File: config.mk
export PLATFORM = asap7
export DESIGN_NAME = output_display_flat
export DESIGN_NICKNAME = d
export VERILOG_FILES = /design/src/rtl/output_display_if.sv /design/src/rtl/output_display.sv /design/src/flat_wrapper.sv
export SDC_FILE = /design/constraint.sdc
export NUM_CORES = 1
export LEC_CHECK = 0
export BUFFER_PORTS_ARGS = -buffer_cell BUFx3_ASAP7_75t_R
export CORE_MARGIN = 2.5
export CORE_UTILIZATION = 50
export CORNER = WC
export DETAILED_ROUTE_END_ITERATION = 10
export GPL_ROUTABILITY_DRIVEN = 0
export HOLD_SLACK_MARGIN = 3.0
export PLACE_DENSITY = 0.66
export SLEW_MARGIN = 20
export SYNTH_ARGS = -nofsm -noshare
export SYNTH_HDL_FRONTEND = slang
export SYNTH_SLANG_ARGS = --single-unit
File: constraint.sdc
# times in ps, capacitances in fF
create_clock -name clk -period 850 [get_ports clk]
set_input_delay 170 -clock clk [delete_from_list [all_inputs] [get_ports clk]]
set_output_delay 170 -clock clk [all_outputs]
set_load 2 [all_outputs]
File: src/rtl/output_display_if.sv
// -----------------------------------------------------------------------------
// output_display_if
// Bundles the load handshake and the display-side outputs of output_display.
//   ld     : load strobe from the output-register load enable
//   data   : 8-bit value to display, sampled when ld=1
//   seg    : segments {g,f,e,d,c,b,a}
//   an     : active-low one-hot digit enables, an[0] = rightmost digit
//   busy   : BCD conversion in progress
//   valid  : at least one conversion completed since reset
// master : the output-register side (drives ld/data)
// slave  : the display block
// -----------------------------------------------------------------------------
interface output_display_if;
   logic       ld;
   logic [7:0] data;
   logic [6:0] seg;
   logic [3:0] an;
   logic       busy;
   logic       valid;

   modport master (output ld, data, input seg, an, busy, valid);
   modport slave  (input ld, data, output seg, an, busy, valid);
endinterface

File: src/rtl/output_display.sv
// -----------------------------------------------------------------------------
// output_display
// Captures the CPU output register on each load strobe, converts it to BCD
// with a sequential shift-add-3 (one bit per clock) and drives a 4-digit
// time-multiplexed 7-segment display with leading-zero blanking.
// Ports:
//   clk    : system clock, rising edge
//   rst_n  : asynchronous active-low reset
//   bus    : output_display_if.slave (ld, data, seg, an, busy, valid)
// Parameters:
//   REFRESH_DIV    : clocks each digit stays enabled (>= 1)
//   SEG_ACTIVE_LOW : 1 inverts seg (an polarity unaffected)
// Build option:
//   OUTPUT_DISPLAY_SIGNED_EN : data is two's complement; the magnitude is
//   converted through a 9-bit shift register (9 iterations) and digit 3 shows
//   a minus sign for negative values.
// -----------------------------------------------------------------------------
module output_display #(
   parameter int REFRESH_DIV    = 16,
   parameter bit SEG_ACTIVE_LOW = 1'b0
) (
   input  logic              clk,
   input  logic              rst_n,
   output_display_if.slave   bus
);

`ifdef OUTPUT_DISPLAY_SIGNED_EN
   localparam int SW = 9;   // 9 bits so that -128 gives magnitude 128
`else
   localparam int SW = 8;
`endif
   localparam int CW = (REFRESH_DIV > 1) ? $clog2(REFRESH_DIV) : 1;

   typedef enum logic {IDLE, CONV} state_t;

   state_t          state_q;
   logic [SW-1:0]   sh_q, sh_d, mag_d;
   logic [11:0]     bcd_q, bcd_d, bcd_adj;
   logic [3:0]      it_q;
   logic            busy_q, valid_q, neg_q, neg_d;
   logic [3:0][6:0] dig_q, dig_d;
   logic [CW-1:0]   rcnt_q;
   logic [1:0]      idx_q, idx_d;
   logic [6:0]      seg_q;
   logic [3:0]      an_q;

   function automatic logic [6:0] enc(input logic [3:0] v);
      case (v)
         4'd0:    enc = 7'h3F;
         4'd1:    enc = 7'h06;
         4'd2:    enc = 7'h5B;
         4'd3:    enc = 7'h4F;
         4'd4:    enc = 7'h66;
         4'd5:    enc = 7'h6D;
         4'd6:    enc = 7'h7D;
         4'd7:    enc = 7'h07;
         4'd8:    enc = 7'h7F;
         4'd9:    enc = 7'h6F;
         default: enc = 7'h00;
      endcase
   endfunction

   // Value to load: raw data, or its magnitude in the signed build.
   always_comb begin
`ifdef OUTPUT_DISPLAY_SIGNED_EN
      neg_d = bus.data[7];
      mag_d = bus.data[7] ? (9'h100 - {1'b0, bus.data}) : {1'b0, bus.data};
`else
      neg_d = 1'b0;
      mag_d = bus.data;
`endif
   end

   // One shift-add-3 step, and the digit codes the final step would produce.
   always_comb begin
      bcd_adj = bcd_q;
      for (int n = 0; n < 3; n++)
         if (bcd_q[n*4 +: 4] >= 4'd5) bcd_adj[n*4 +: 4] = bcd_q[n*4 +: 4] + 4'd3;
      bcd_d = {bcd_adj[10:0], sh_q[SW-1]};
      sh_d  = sh_q << 1;
      dig_d[0] = enc(bcd_d[3:0]);
      dig_d[1] = (bcd_d[11:8] == 4'd0 && bcd_d[7:4] == 4'd0) ? 7'h00 : enc(bcd_d[7:4]);
      dig_d[2] = (bcd_d[11:8] == 4'd0) ? 7'h00 : enc(bcd_d[11:8]);
      dig_d[3] = neg_q ? 7'h40 : 7'h00;
   end

   // Conversion FSM. A load in either state (re)starts the conversion, so a
   // superseded value never reaches the digit registers.
   always_ff @(posedge clk or negedge rst_n) begin
      if (!rst_n) begin
         state_q <= IDLE;
         sh_q    <= '0;
         bcd_q   <= '0;
         it_q    <= '0;
         busy_q  <= 1'b0;
         valid_q <= 1'b0;
         neg_q   <= 1'b0;
         dig_q   <= '0;
      end else if (bus.ld) begin
         state_q <= CONV;
         sh_q    <= mag_d;
         neg_q   <= neg_d;
         bcd_q   <= '0;
         it_q    <= '0;
         busy_q  <= 1'b1;
      end else if (state_q == CONV) begin
         sh_q  <= sh_d;
         bcd_q <= bcd_d;
         it_q  <= it_q + 4'd1;
         if (it_q == 4'(SW - 1)) begin
            dig_q   <= dig_d;
            busy_q  <= 1'b0;
            valid_q <= 1'b1;
            state_q <= IDLE;
         end
      end
   end

   // Digit mux: seg and an are both registered from the next index so they
   // always switch together.
   always_comb begin
      idx_d = (rcnt_q == CW'(REFRESH_DIV - 1)) ? idx_q + 2'd1 : idx_q;
   end

   always_ff @(posedge clk or negedge rst_n) begin
      if (!rst_n) begin
         rcnt_q <= '0;
         idx_q  <= '0;
         an_q   <= 4'b1110;
         seg_q  <= {7{SEG_ACTIVE_LOW}};
      end else begin
         rcnt_q <= (rcnt_q == CW'(REFRESH_DIV - 1)) ? '0 : rcnt_q + CW'(1);
         idx_q  <= idx_d;
         an_q   <= ~(4'b0001 << idx_d);
         seg_q  <= dig_q[idx_d] ^ {7{SEG_ACTIVE_LOW}};
      end
   end

   assign bus.seg   = seg_q;
   assign bus.an    = an_q;
   assign bus.busy  = busy_q;
   assign bus.valid = valid_q;

endmodule

File: src/flat_wrapper.sv
// flat-port wrapper written by rule: the top's interface ports become plain ports
module output_display_flat 
#(
   parameter int REFRESH_DIV    = 16,
   parameter bit SEG_ACTIVE_LOW = 1'b0
)
  (clk, rst_n, bus_ld, bus_data, bus_seg, bus_an, bus_busy, bus_valid);
  output_display_if bus_i ();
  input  logic clk;
  input  logic rst_n;
  input wire logic [$bits(bus_i.ld)-1:0] bus_ld;
  input wire logic [$bits(bus_i.data)-1:0] bus_data;
  output wire logic [$bits(bus_i.seg)-1:0] bus_seg;
  output wire logic [$bits(bus_i.an)-1:0] bus_an;
  output wire logic [$bits(bus_i.busy)-1:0] bus_busy;
  output wire logic [$bits(bus_i.valid)-1:0] bus_valid;
  assign bus_i.ld = bus_ld;
  assign bus_i.data = bus_data;
  assign bus_seg = bus_i.seg;
  assign bus_an = bus_i.an;
  assign bus_busy = bus_i.busy;
  assign bus_valid = bus_i.valid;
  output_display #(.REFRESH_DIV(REFRESH_DIV), .SEG_ACTIVE_LOW(SEG_ACTIVE_LOW)) u_core (.clk(clk), .rst_n(rst_n), .bus(bus_i));
endmodule
==> out/metrics.yaml, run 1 <==
vias_per_cell: 6.71
crit_fanout: 13
final-hold-violation-count: 0
slew_violations: 0
drt_wl_total_mm: 1.04
cts_setup_buffers: 0
dr.pass1.iters: 4
die-area_um2: 253
synth_xor_area_share_pct: 4.07
clock_path_buffers: 2
via_count: 3917
insertion_delay_ps: 89
drive_above_1_share_pct: 26.7
cp-end-kind: "flip-flop"
track_usage_pct: 5.03
wl_per_cell_um: 1.78
grt_remaining_overflow: 0
cts_root_buf: "BUFx4"
cts_max_level: 3
die_height_um: 15.9
run_status: "complete, no violations"
synth_fa_ha_area_share_pct: 0
setup_tns_ps: 0
final_core_util_pct: 57.5
synth_comb_area_leader: "compound AO/OA/AOI/OAI gates"
critPathRequiredTime_ps: 932
grt_pass1_wl_mm: 1.69
design.core.area_um2: 114
syn_inst: 437
maxSlewHeadroom_pct: 28.9
cts_resized: 0
post-synth-top-count-cell: "DFFASRHQNx1"
layout_min_cycle_time_ps: 520
cts_tree: "built"
ant_nets: 0
n_antenna_cell: 0
grt_pass1_vias: 3512
setup_viol_count_final: 0
p_leak_nw: 723
io_buffers: 23
numCtsBuffers: 9
synthSimpleGateAreaFrac_pct: 22.0
clock_sinks: 65
grt_start_max_net_pins: 42
syn_area_per_cell_um2: 0.136
nNetsFinal: 512
cap_violations: 0
synth-main-ff-cell: "DFFASRHQNx1"
cts_hold_buf: 0
synth_top_cell_by_area: "DFFASRHQNx1"
path_class: "reg -> reg"
drt_iter0_markers: 113
synthTopCellsByCount: "DFFASRHQNx1, NAND2x1, INVx1"
synth_area_leaders: "DFFASRHQNx1, NAND2x1, AO21x1"
pin_count: 24
rsz0062_at_grt: "false"
max_clock_freq_ghz: 1.92
areaGrowthSynthToFinish_pct: 10.3
clkTransAtPathRegs_ps: 30
p_per_area_nw_per_um2: 2050
drc: 0
ys_seq_elements: 65
async_reset_ff_share_pct: 100
finClkSkew_ps: 5.75
cp-start-kind: "flip-flop"
synth_seq_area_share_pct: 41.4
syn_area_um2: 59.5
fin_crit_sh_pct: 61.2
dieWidth_um: 15.9
place_hpwl_um: 742
rows: 39
synth_top_area_share_pct: 41.4
ir_drop_mv: 1.04
synth_compound_area_share_pct: 23.4
hp-class: "reg -> reg"
worstMarginPinSlew_ps: 228
yosysUniqueCellTypes: 37
initial_utilization_pct: 52.1
ys_warn_count: 1
cp.arrival_ps: 602
-- area by class of cell --
class	instances	area, um2
Fill cell	646	48.6
Multi-Input combinational cell	282	29.5
Tap cell	78	2.27
Inverter	49	2.25
Sequential cell	65	24.6
Timing Repair Buffer	29	2.45
Clock inverter	1	0.0875
Tie cell	65	2.84
Clock buffer	15	1.69
-- logic make-up after synthesis --
logic type             count (synthesis)
buffers and inverters                 89
flip-flops                            65
AND/OR/NAND/NOR                      145
XOR/XNOR                              15
other                                  1
AO/OA/AOI/OAI                        122
-- layout by cell type, fill, tap and decap left out, types with 4 or more instances in the layout --
cell type,synthesis,final
NAND2x1,56,56
INVx1,48,48
AND3x1,11,11
BUFx3,11,23
AO31x2,4,4
AO221x1,5,5
NOR2x1,10,10
DFFASRHQNx1,65,65
XOR2x2,5,5
AND4x1,6,6
BUFx4,0,9
AO22x1,5,5
XNOR2x2,9,9
AOI22x1,4,4
AO21x1,44,44
AND2x2,22,22
AOI21x1,6,6
BUFx2,28,9
AO32x1,11,11
OA211x2,24,24
OA21x2,9,9
OR3x1,16,16
OR2x2,13,13
OR4x1,5,5
TIEHIx1,1,65
-- report_power, final --
| group | total [mW] | internal, mW | switching, mW |
|---|---|---|---|
| Clock | 0.0517 | 0.0280 | 0.0237 |
| Combinational | 0.0220 | 0.0107 | 0.0108 |
| Sequential | 0.0610 | 0.0557 | 0.00514 |
-- worst paths after layout --
check | from | end | slack, ps | cells past startpoint
worst min register to register | u_core.bus.valid | u_core.bus.valid | 81 | 1
max in group asynchronous | rst_n | u_core.bcd_q[2] | 559 | 2
min in group asynchronous | rst_n | u_core.dig_q[14] | 108 | 1
worst min-delay path | u_core.bus.valid | u_core.bus.valid | 81 | 1
worst max-delay path | u_core.state_q | u_core.dig_q[8] | 330 | 5
worst max register to register | u_core.state_q | u_core.dig_q[8] | 330 | 5
-- sequential cells by signal, indices dropped and copies added (netlist names) --
| register | cells |
|---|---|
| u_core.state_q | 1 |
| u_core.rcnt_q | 4 |
| u_core.bus.busy | 1 |
| u_core.sh_q | 8 |
| u_core.dig_q | 21 |
| u_core.bus.valid | 1 |
| u_core.bus.seg | 7 |
| u_core.bus.an | 4 |
| u_core.idx_q | 2 |
| u_core.bcd_q | 12 |
| u_core.it_q | 4 |
-- metal layers --
layer	wire length (um)	share of wire [%]	vias up	global-route usage, %
M1	-	-	1548	-
M2	443	43	2166	12.1
M3	486	47	192	9.30
M4	96	9.2	11	1.78
M5	12	1.2	0	1.34
M6	0	0	0	0
M7	0	0	-	0
-- critical path, stage by stage (launching register included) --
cell and delay (ps):
DFFASRHQNx1 147, OR2x2 61, OR5x1 125, BUFx2 85, AO31x2 43, OA211x2 51
-- per-stage QoR --
step / power, mW / hold slack (ps) / instance area (um2) / instances / worst slack, ps
2_1_floorplan: 0.0807 / 78.2 / 62.3 / 501 / 393
3_3_place_gp: 0.0841 / 83.8 / 63.9 / 568 / 299
3_5_place_dp: 0.0842 / 81.5 / 63.9 / 568 / 292
4_1_cts: 0.136 / 82.1 / 65.7 / 584 / 329
5_1_grt: 0.140 / 83.7 / 65.7 / 584 / 315
6_report: 0.135 / 80.7 / 65.7 / 584 / 330
No activity file was read; power rests on OpenSTA's default activity.
==> run 2: changes to the inputs <==
Clock period 850 ps to 541 ps, I/O delays scaled along.
==> out/metrics.yaml, run 2 (synthesized netlist as in run 1, its figures left out) <==
run_status: "complete, no violations"  # unchanged
cp_slowest_cell: "DFFASRHQNx1"  # unchanged
die_height_um: 15.9  # unchanged
cts_tree: "built"  # unchanged
drc: 0  # unchanged
ir_drop_mv: 1.94  # was 1.04 mV
reg2regPathDepth: 6  # was 5
dr.pass1.iters: 3  # was 4
drt_iter0_markers: 199  # was 113
r2r_start: "u_core.rcnt_q[0]"  # was u_core.state_q
cts_resized: 0  # unchanged
slew_violations: 0  # unchanged
cp.arrival_ps: 523  # was 602 ps
drt_wl_total_mm: 1.02  # was 1.04 mm
dieWidth_um: 15.9  # unchanged
min-delay-start: "bus_data[2]"  # was u_core.bus.valid
ant_nets: 0  # unchanged
internal-power_mw: 0.158  # was 0.0944 mW
grt_start_max_net_pins: 43  # was 42
initial_utilization_pct: 52.1  # unchanged
p_per_area_nw_per_um2: 3300  # was 2050 nW/um2
areaGrowthSynthToFinish_pct: 12.3  # was 10.3%
clock_path_buffers: 2  # unchanged
setup_viol_count_final: 0  # unchanged
design.core.area_um2: 114  # unchanged
rows: 39  # unchanged
max_clock_freq_ghz: 2.16  # was 1.92 GHz
cts_setup_buffers: 0  # unchanged
maxSlewHeadroom_pct: 41.2  # was 28.9%
clkPwrFrac_pct: 40.9  # was 38.4%
final-hold-violation-count: 0  # unchanged
grt_pass1_wl_mm: 1.69  # about the same
power_frac_seq_pct: 42.3  # was 45.3%
power_frac_comb_pct: 16.8  # was 16.3%
p_sw_share_pct: 28.0  # was 29.4%
place_hpwl_um: 748  # was 742 um
cp_common_cell: "OR3x1"
io_buffers: 23  # unchanged
n_antenna_cell: 0  # unchanged
finClkSkew_ps: 5.68  # was 5.75 ps
path_class: "reg -> reg"  # unchanged
hp-class: "in -> reg"  # was reg -> reg
fin_crit_sh_pct: 85.6  # was 61.2%
largest_reg_flops: 21  # unchanged
grt_pass1_vias: 3562  # was 3,512
layout_min_cycle_time_ps: 463  # was 520 ps
cts_max_level: 3  # unchanged
largest_registers: "u_core.dig_q x21, u_core.bcd_q x12, u_core.sh_q x8"  # unchanged
cts_hold_buf: 0  # unchanged
largest-register: "u_core.dig_q"  # unchanged
cts_root_buf: "BUFx4"  # unchanged
fillCellCount: 609  # was 646
wl_per_cell_um: 1.72  # was 1.78 um
die-area_um2: 253  # unchanged
clock_sinks: 65  # unchanged
grt_remaining_overflow: 0  # unchanged
vias_per_cell: 6.62  # was 6.71
crit_fanout: 10  # was 13
hold_end: "u_core.sh_q[2]"  # was u_core.bus.valid
whs_path_depth: 2  # was 1
via_count: 3940  # was 3,917
setup_tns_ps: 0  # unchanged
power_switching_mw: 0.0617  # was 0.0396 mW
worstMarginPinSlew_ps: 188  # was 228 ps
r2r_setup_slack_ps: 78  # was 330 ps
rr_endpoint: "u_core.bus.seg[6]"  # was u_core.dig_q[8]
cp-start-kind: "flip-flop"  # unchanged
cp-end-kind: "flip-flop"  # unchanged
final_cell_mix: "DFFASRHQNx1, TIEHIx1, NAND2x1"  # unchanged
crit_chain: "OR3x1 -> OR3x1 -> XNOR2x2 -> INVx8 -> NOR2x2 -> AO32x1"  # was OR2x2 -> OR5x1 -> BUFx2 -> AO31x2 -> OA211x2
pin_count: 24  # unchanged
critPathRequiredTime_ps: 601  # was 932 ps
p_leak_nw: 749  # was 723 nW
nNetsFinal: 525  # was 512
track_usage_pct: 4.97  # was 5.03%
finalPower_mw: 0.221  # was 0.135 mW
numCtsBuffers: 9  # unchanged
clkTransAtPathRegs_ps: 31  # was 30 ps
cap_violations: 0  # unchanged
insertion_delay_ps: 89  # about the same
rsz0062_at_grt: "false"  # unchanged
cpPeakStageDelay_ps: 115  # was 147 ps
drive_above_1_share_pct: 28.2  # was 26.7%
run 2: cell types whose count changed in the layout (fill, tap and decap cells not counted), sizes merged:
| cell | delta |
|---|---|
| BUF | +12 |
| INV | -1 |
run 2: worst max path at each step:
stage,start,depth (start not counted),to
after detailed placement,bus_ld,5,u_core.dig_q[6]
after global routing,u_core.rcnt_q[0],6,u_core.bus.seg[1]
after CTS,u_core.rcnt_q[0],6,u_core.bus.seg[1]
final,u_core.rcnt_q[0],6,u_core.bus.seg[6]
after global placement,bus_ld,5,u_core.dig_q[6]
after floorplan,u_core.rcnt_q[0],7,u_core.bus.seg[0]
run 2: through the flow:
| step | utilization, % | instances | cell area (um2) | hold WS [ps] | setup WS [ps] |
|---|---|---|---|---|---|
| 6_report | 58.5 | 595 | 66.8 | 42.7 | 77.9 |
| 2_1_floorplan | - | 501 | 62.3 | 65.4 | 84.5 |
| 3_3_place_gp | 56.8 | 581 | 64.9 | 81.8 | 69.8 |
| 3_5_place_dp | 56.8 | 581 | 64.9 | 82.0 | 66.1 |
| 4_1_cts | 58.5 | 595 | 66.8 | 40.6 | 77.9 |
| 5_1_grt | 58.5 | 595 | 66.8 | 35.8 | 65.2 |
run 2: area by class of cell:
| type | instances | area (um2) | area share (%) |
|---|---|---|---|
| Timing Repair Buffer | 42 | 3.44 | 5.15 |
| Sequential cell | 65 | 24.6 | 36.9 |
| Tie cell | 65 | 2.84 | 4.25 |
| Multi-Input combinational cell | 282 | 29.5 | 44.1 |
| Clock buffer | 14 | 1.94 | 2.90 |
| Inverter | 49 | 2.25 | 3.36 |
| Tap cell | 78 | 2.27 | 3.40 |
run 2: power groups by stage:
| stage | sequential (mW) | combinational [mW] | clock, mW |
|---|---|---|---|
| 2_1_floorplan | 0.0943 | 0.0321 | 0 |
| 3_3_place_gp | 0.0953 | 0.0366 | 0 |
| 3_5_place_dp | 0.0955 | 0.0368 | 0 |
| 4_1_cts | 0.0933 | 0.0370 | 0.0914 |
| 5_1_grt | 0.0937 | 0.0394 | 0.0950 |
| 6_report | 0.0933 | 0.0371 | 0.0903 |
run 2: per-layer routing:
layer / track usage, % / wire length [um] / up-vias
M1: - / - / 1573
M2: 11.8 / 419 / 2174
M3: 9.43 / 497 / 182
M4: 2.03 / 96 / 11
M5: 1.01 / 10 / 0
M6: 0 / 0 / 0
M7: 0 / 0 / -
run 2: worst max-delay path: cells and delay by family, from the launching register on:
kind,cells,cell delay [ps]
xor+xnor,1,82
simple gates,3,154
flops,1,115
buf+inv,1,32
compound gates,1,47
==> run 3: changes to the inputs <==
--- a/config.mk
+++ b/config.mk
@@ -8,3 +8,3 @@
 export BUFFER_PORTS_ARGS = -buffer_cell BUFx3_ASAP7_75t_R
-export CORE_MARGIN = 2.5
+export CORE_MARGIN = 2
 export CORE_UTILIZATION = 50
--- a/constraint.sdc
+++ b/constraint.sdc
@@ -4,2 +4,2 @@
 set_output_delay 108.2 -clock clk [all_outputs]
-set_load 2 [all_outputs]
+set_load 0.5 [all_outputs]
==> out/metrics.yaml, run 3 (synthesized netlist as in run 1, its figures left out) <==
cts_tree: "built"  # unchanged
drc: 0  # unchanged
m2_length_um: 411  # was 419 um
numCtsBuffers: 9  # unchanged
max_clock_freq_ghz: 2.15  # was 2.16 GHz
final_core_util_pct: 58.5  # about the same
clock_sinks: 65  # unchanged
grt_start_max_net_pins: 42  # was 43
p_leak_nw: 750  # was 749 nW
dr_wl_m3_um: 521  # was 497 um
setup_viol_count_final: 0  # unchanged
cts_max_level: 3  # unchanged
pin_count: 24  # unchanged
largest_reg_flops: 21  # unchanged
design.core.area_um2: 114  # unchanged
grt_remaining_overflow: 0  # unchanged
grt_pass1_vias: 3680  # was 3,562
fin_crit_sh_pct: 85.9  # was 85.6%
grt.busiest_layer: "M2"  # unchanged
initial_utilization_pct: 52.1  # unchanged
fillCellCount: 614  # was 609
cp.arrival_ps: 525  # was 523 ps
wl_per_cell_um: 1.74  # was 1.72 um
dieWidth_um: 14.9  # was 15.9 um
drt_iter0_markers: 143  # was 199
setup_tns_ps: 0  # unchanged
run_status: "complete, no violations"  # unchanged
crit_fanout: 10  # unchanged
r2r_setup_slack_ps: 77  # was 78 ps
io_buffers: 23  # unchanged
place_inst: 582  # was 581
min-delay-start: "bus_data[3]"  # was bus_data[2]
n_antenna_cell: 0  # unchanged
largest_registers: "u_core.dig_q x21, u_core.bcd_q x12, u_core.sh_q x8"  # unchanged
nNetsFinal: 526  # was 525
rr_endpoint: "u_core.bus.seg[6]"  # unchanged
drt_wl_total_mm: 1.04  # was 1.02 mm
final-hold-violation-count: 0  # unchanged
p_per_area_nw_per_um2: 3210  # was 3300 nW/um2
reg2regPathDepth: 6  # unchanged
die-area_um2: 222  # was 253 um2
cts_resized: 0  # unchanged
m2_usage_pct: 13.3  # was 11.8%
largest-register: "u_core.dig_q"  # unchanged
clkTransAtPathRegs_ps: 33  # was 31 ps
cp-start-kind: "flip-flop"  # unchanged
rows: 39  # unchanged
final_cell_mix: "DFFASRHQNx1, TIEHIx1, NAND2x1"  # unchanged
slew_violations: 0  # unchanged
insertion_delay_ps: 91  # was 89 ps
wl_m4_um: 93  # was 96 um
cts_root_buf: "BUFx4"  # unchanged
ant_nets: 0  # unchanged
path_class: "reg -> reg"  # unchanged
whs_path_depth: 2  # unchanged
dr.pass1.iters: 4  # was 3
die_height_um: 14.9  # was 15.9 um
vias_per_cell: 6.72  # was 6.62
r2r_start: "u_core.rcnt_q[0]"  # unchanged
layout_min_cycle_time_ps: 464  # was 463 ps
cp-end-kind: "flip-flop"  # unchanged
fin_cells: 598  # was 595
grt_use_m4_pct: 1.81  # was 2.03%
cap_violations: 0  # unchanged
grt_use_m3_pct: 11.3  # was 9.43%
cts_hold_buf: 0  # unchanged
hp-class: "in -> reg"  # unchanged
areaGrowthSynthToFinish_pct: 12.3  # about the same
critPathRequiredTime_ps: 602  # was 601 ps
ir_drop_mv: 1.99  # was 1.94 mV
clock_path_buffers: 2  # unchanged
worstMarginPinSlew_ps: 195  # was 188 ps
grt_pass1_wl_mm: 1.73  # was 1.69 mm
rsz0062_at_grt: "false"  # unchanged
drive_above_1_share_pct: 28.7  # was 28.2%
finClkSkew_ps: 6.69  # was 5.68 ps
track_usage_pct: 5.70  # was 4.97%
place_hpwl_um: 771  # was 748 um
via_count: 4017  # was 3,940
hold_end: "u_core.sh_q[3]"  # was u_core.sh_q[2]
cts_setup_buffers: 0  # unchanged
maxSlewHeadroom_pct: 39.1  # was 41.2%
-- run 3: worst max-delay path by stage --
| stage | endpoint | startpoint |
|---|---|---|
| 2_1_floorplan | u_core.bus.seg[0] | u_core.rcnt_q[0] |
| 3_3_place_gp | u_core.dig_q[8] | bus_ld |
| 3_5_place_dp | u_core.dig_q[8] | bus_ld |
| 4_1_cts | u_core.bus.seg[4] | u_core.rcnt_q[0] |
| 5_1_grt | u_core.bus.seg[4] | u_core.rcnt_q[0] |
| 6_report | u_core.bus.seg[6] | u_core.rcnt_q[0] |
-- run 3: report_power, final --
| part | leakage (nW) | internal, mW | switching (mW) |
|---|---|---|---|
| sequential | 149 | 0.0875 | 0.00565 |
| clock | 32.1 | 0.0448 | 0.0395 |
| combinational | 568 | 0.0172 | 0.0196 |
| total | 750 | 0.149 | 0.0647 |
-- run 3: critical path, cell delays in order, from the launching register on --
cell and delay [ps]:
DFFASRHQNx1 116, OR3x1 69, OR3x1 52, XNOR2x2 82, INVx8 32, NOR2x2 32
AO32x1 47
-- run 3: metrics by stage --
stage,cell area [um2],hold WS (ps),setup slack (ps),power (mW)
after CTS,66.9,38.1,80.0,0.216
after detailed placement,65.0,82.9,71.0,0.133
after global placement,65.0,82.4,76.1,0.132
after floorplan,62.3,65.4,84.5,0.126
after global routing,66.9,34.4,65.7,0.223
final,66.9,40.8,76.5,0.215
-- run 3: layout make-up --
cell class	count	area (um2)	area share (%)
Inverter	49	2.25	3.36
Tie cell	65	2.84	4.25
Sequential cell	65	24.6	36.8
Clock inverter	3	0.233	0.349
Clock buffer	13	1.60	2.40
Timing Repair Buffer	43	3.59	5.36
Multi-Input combinational cell	282	29.5	44.0
Tap cell	78	2.27	3.40
-- run 3: metal layers --
layer / share of wire, % / vias to the layer above
M7: 0 / -
M6: 0 / 0
M5: 1.3 / 0
M4: 8.9 / 13
M3: 50 / 197
M2: 40 / 2230
M1: - / 1577
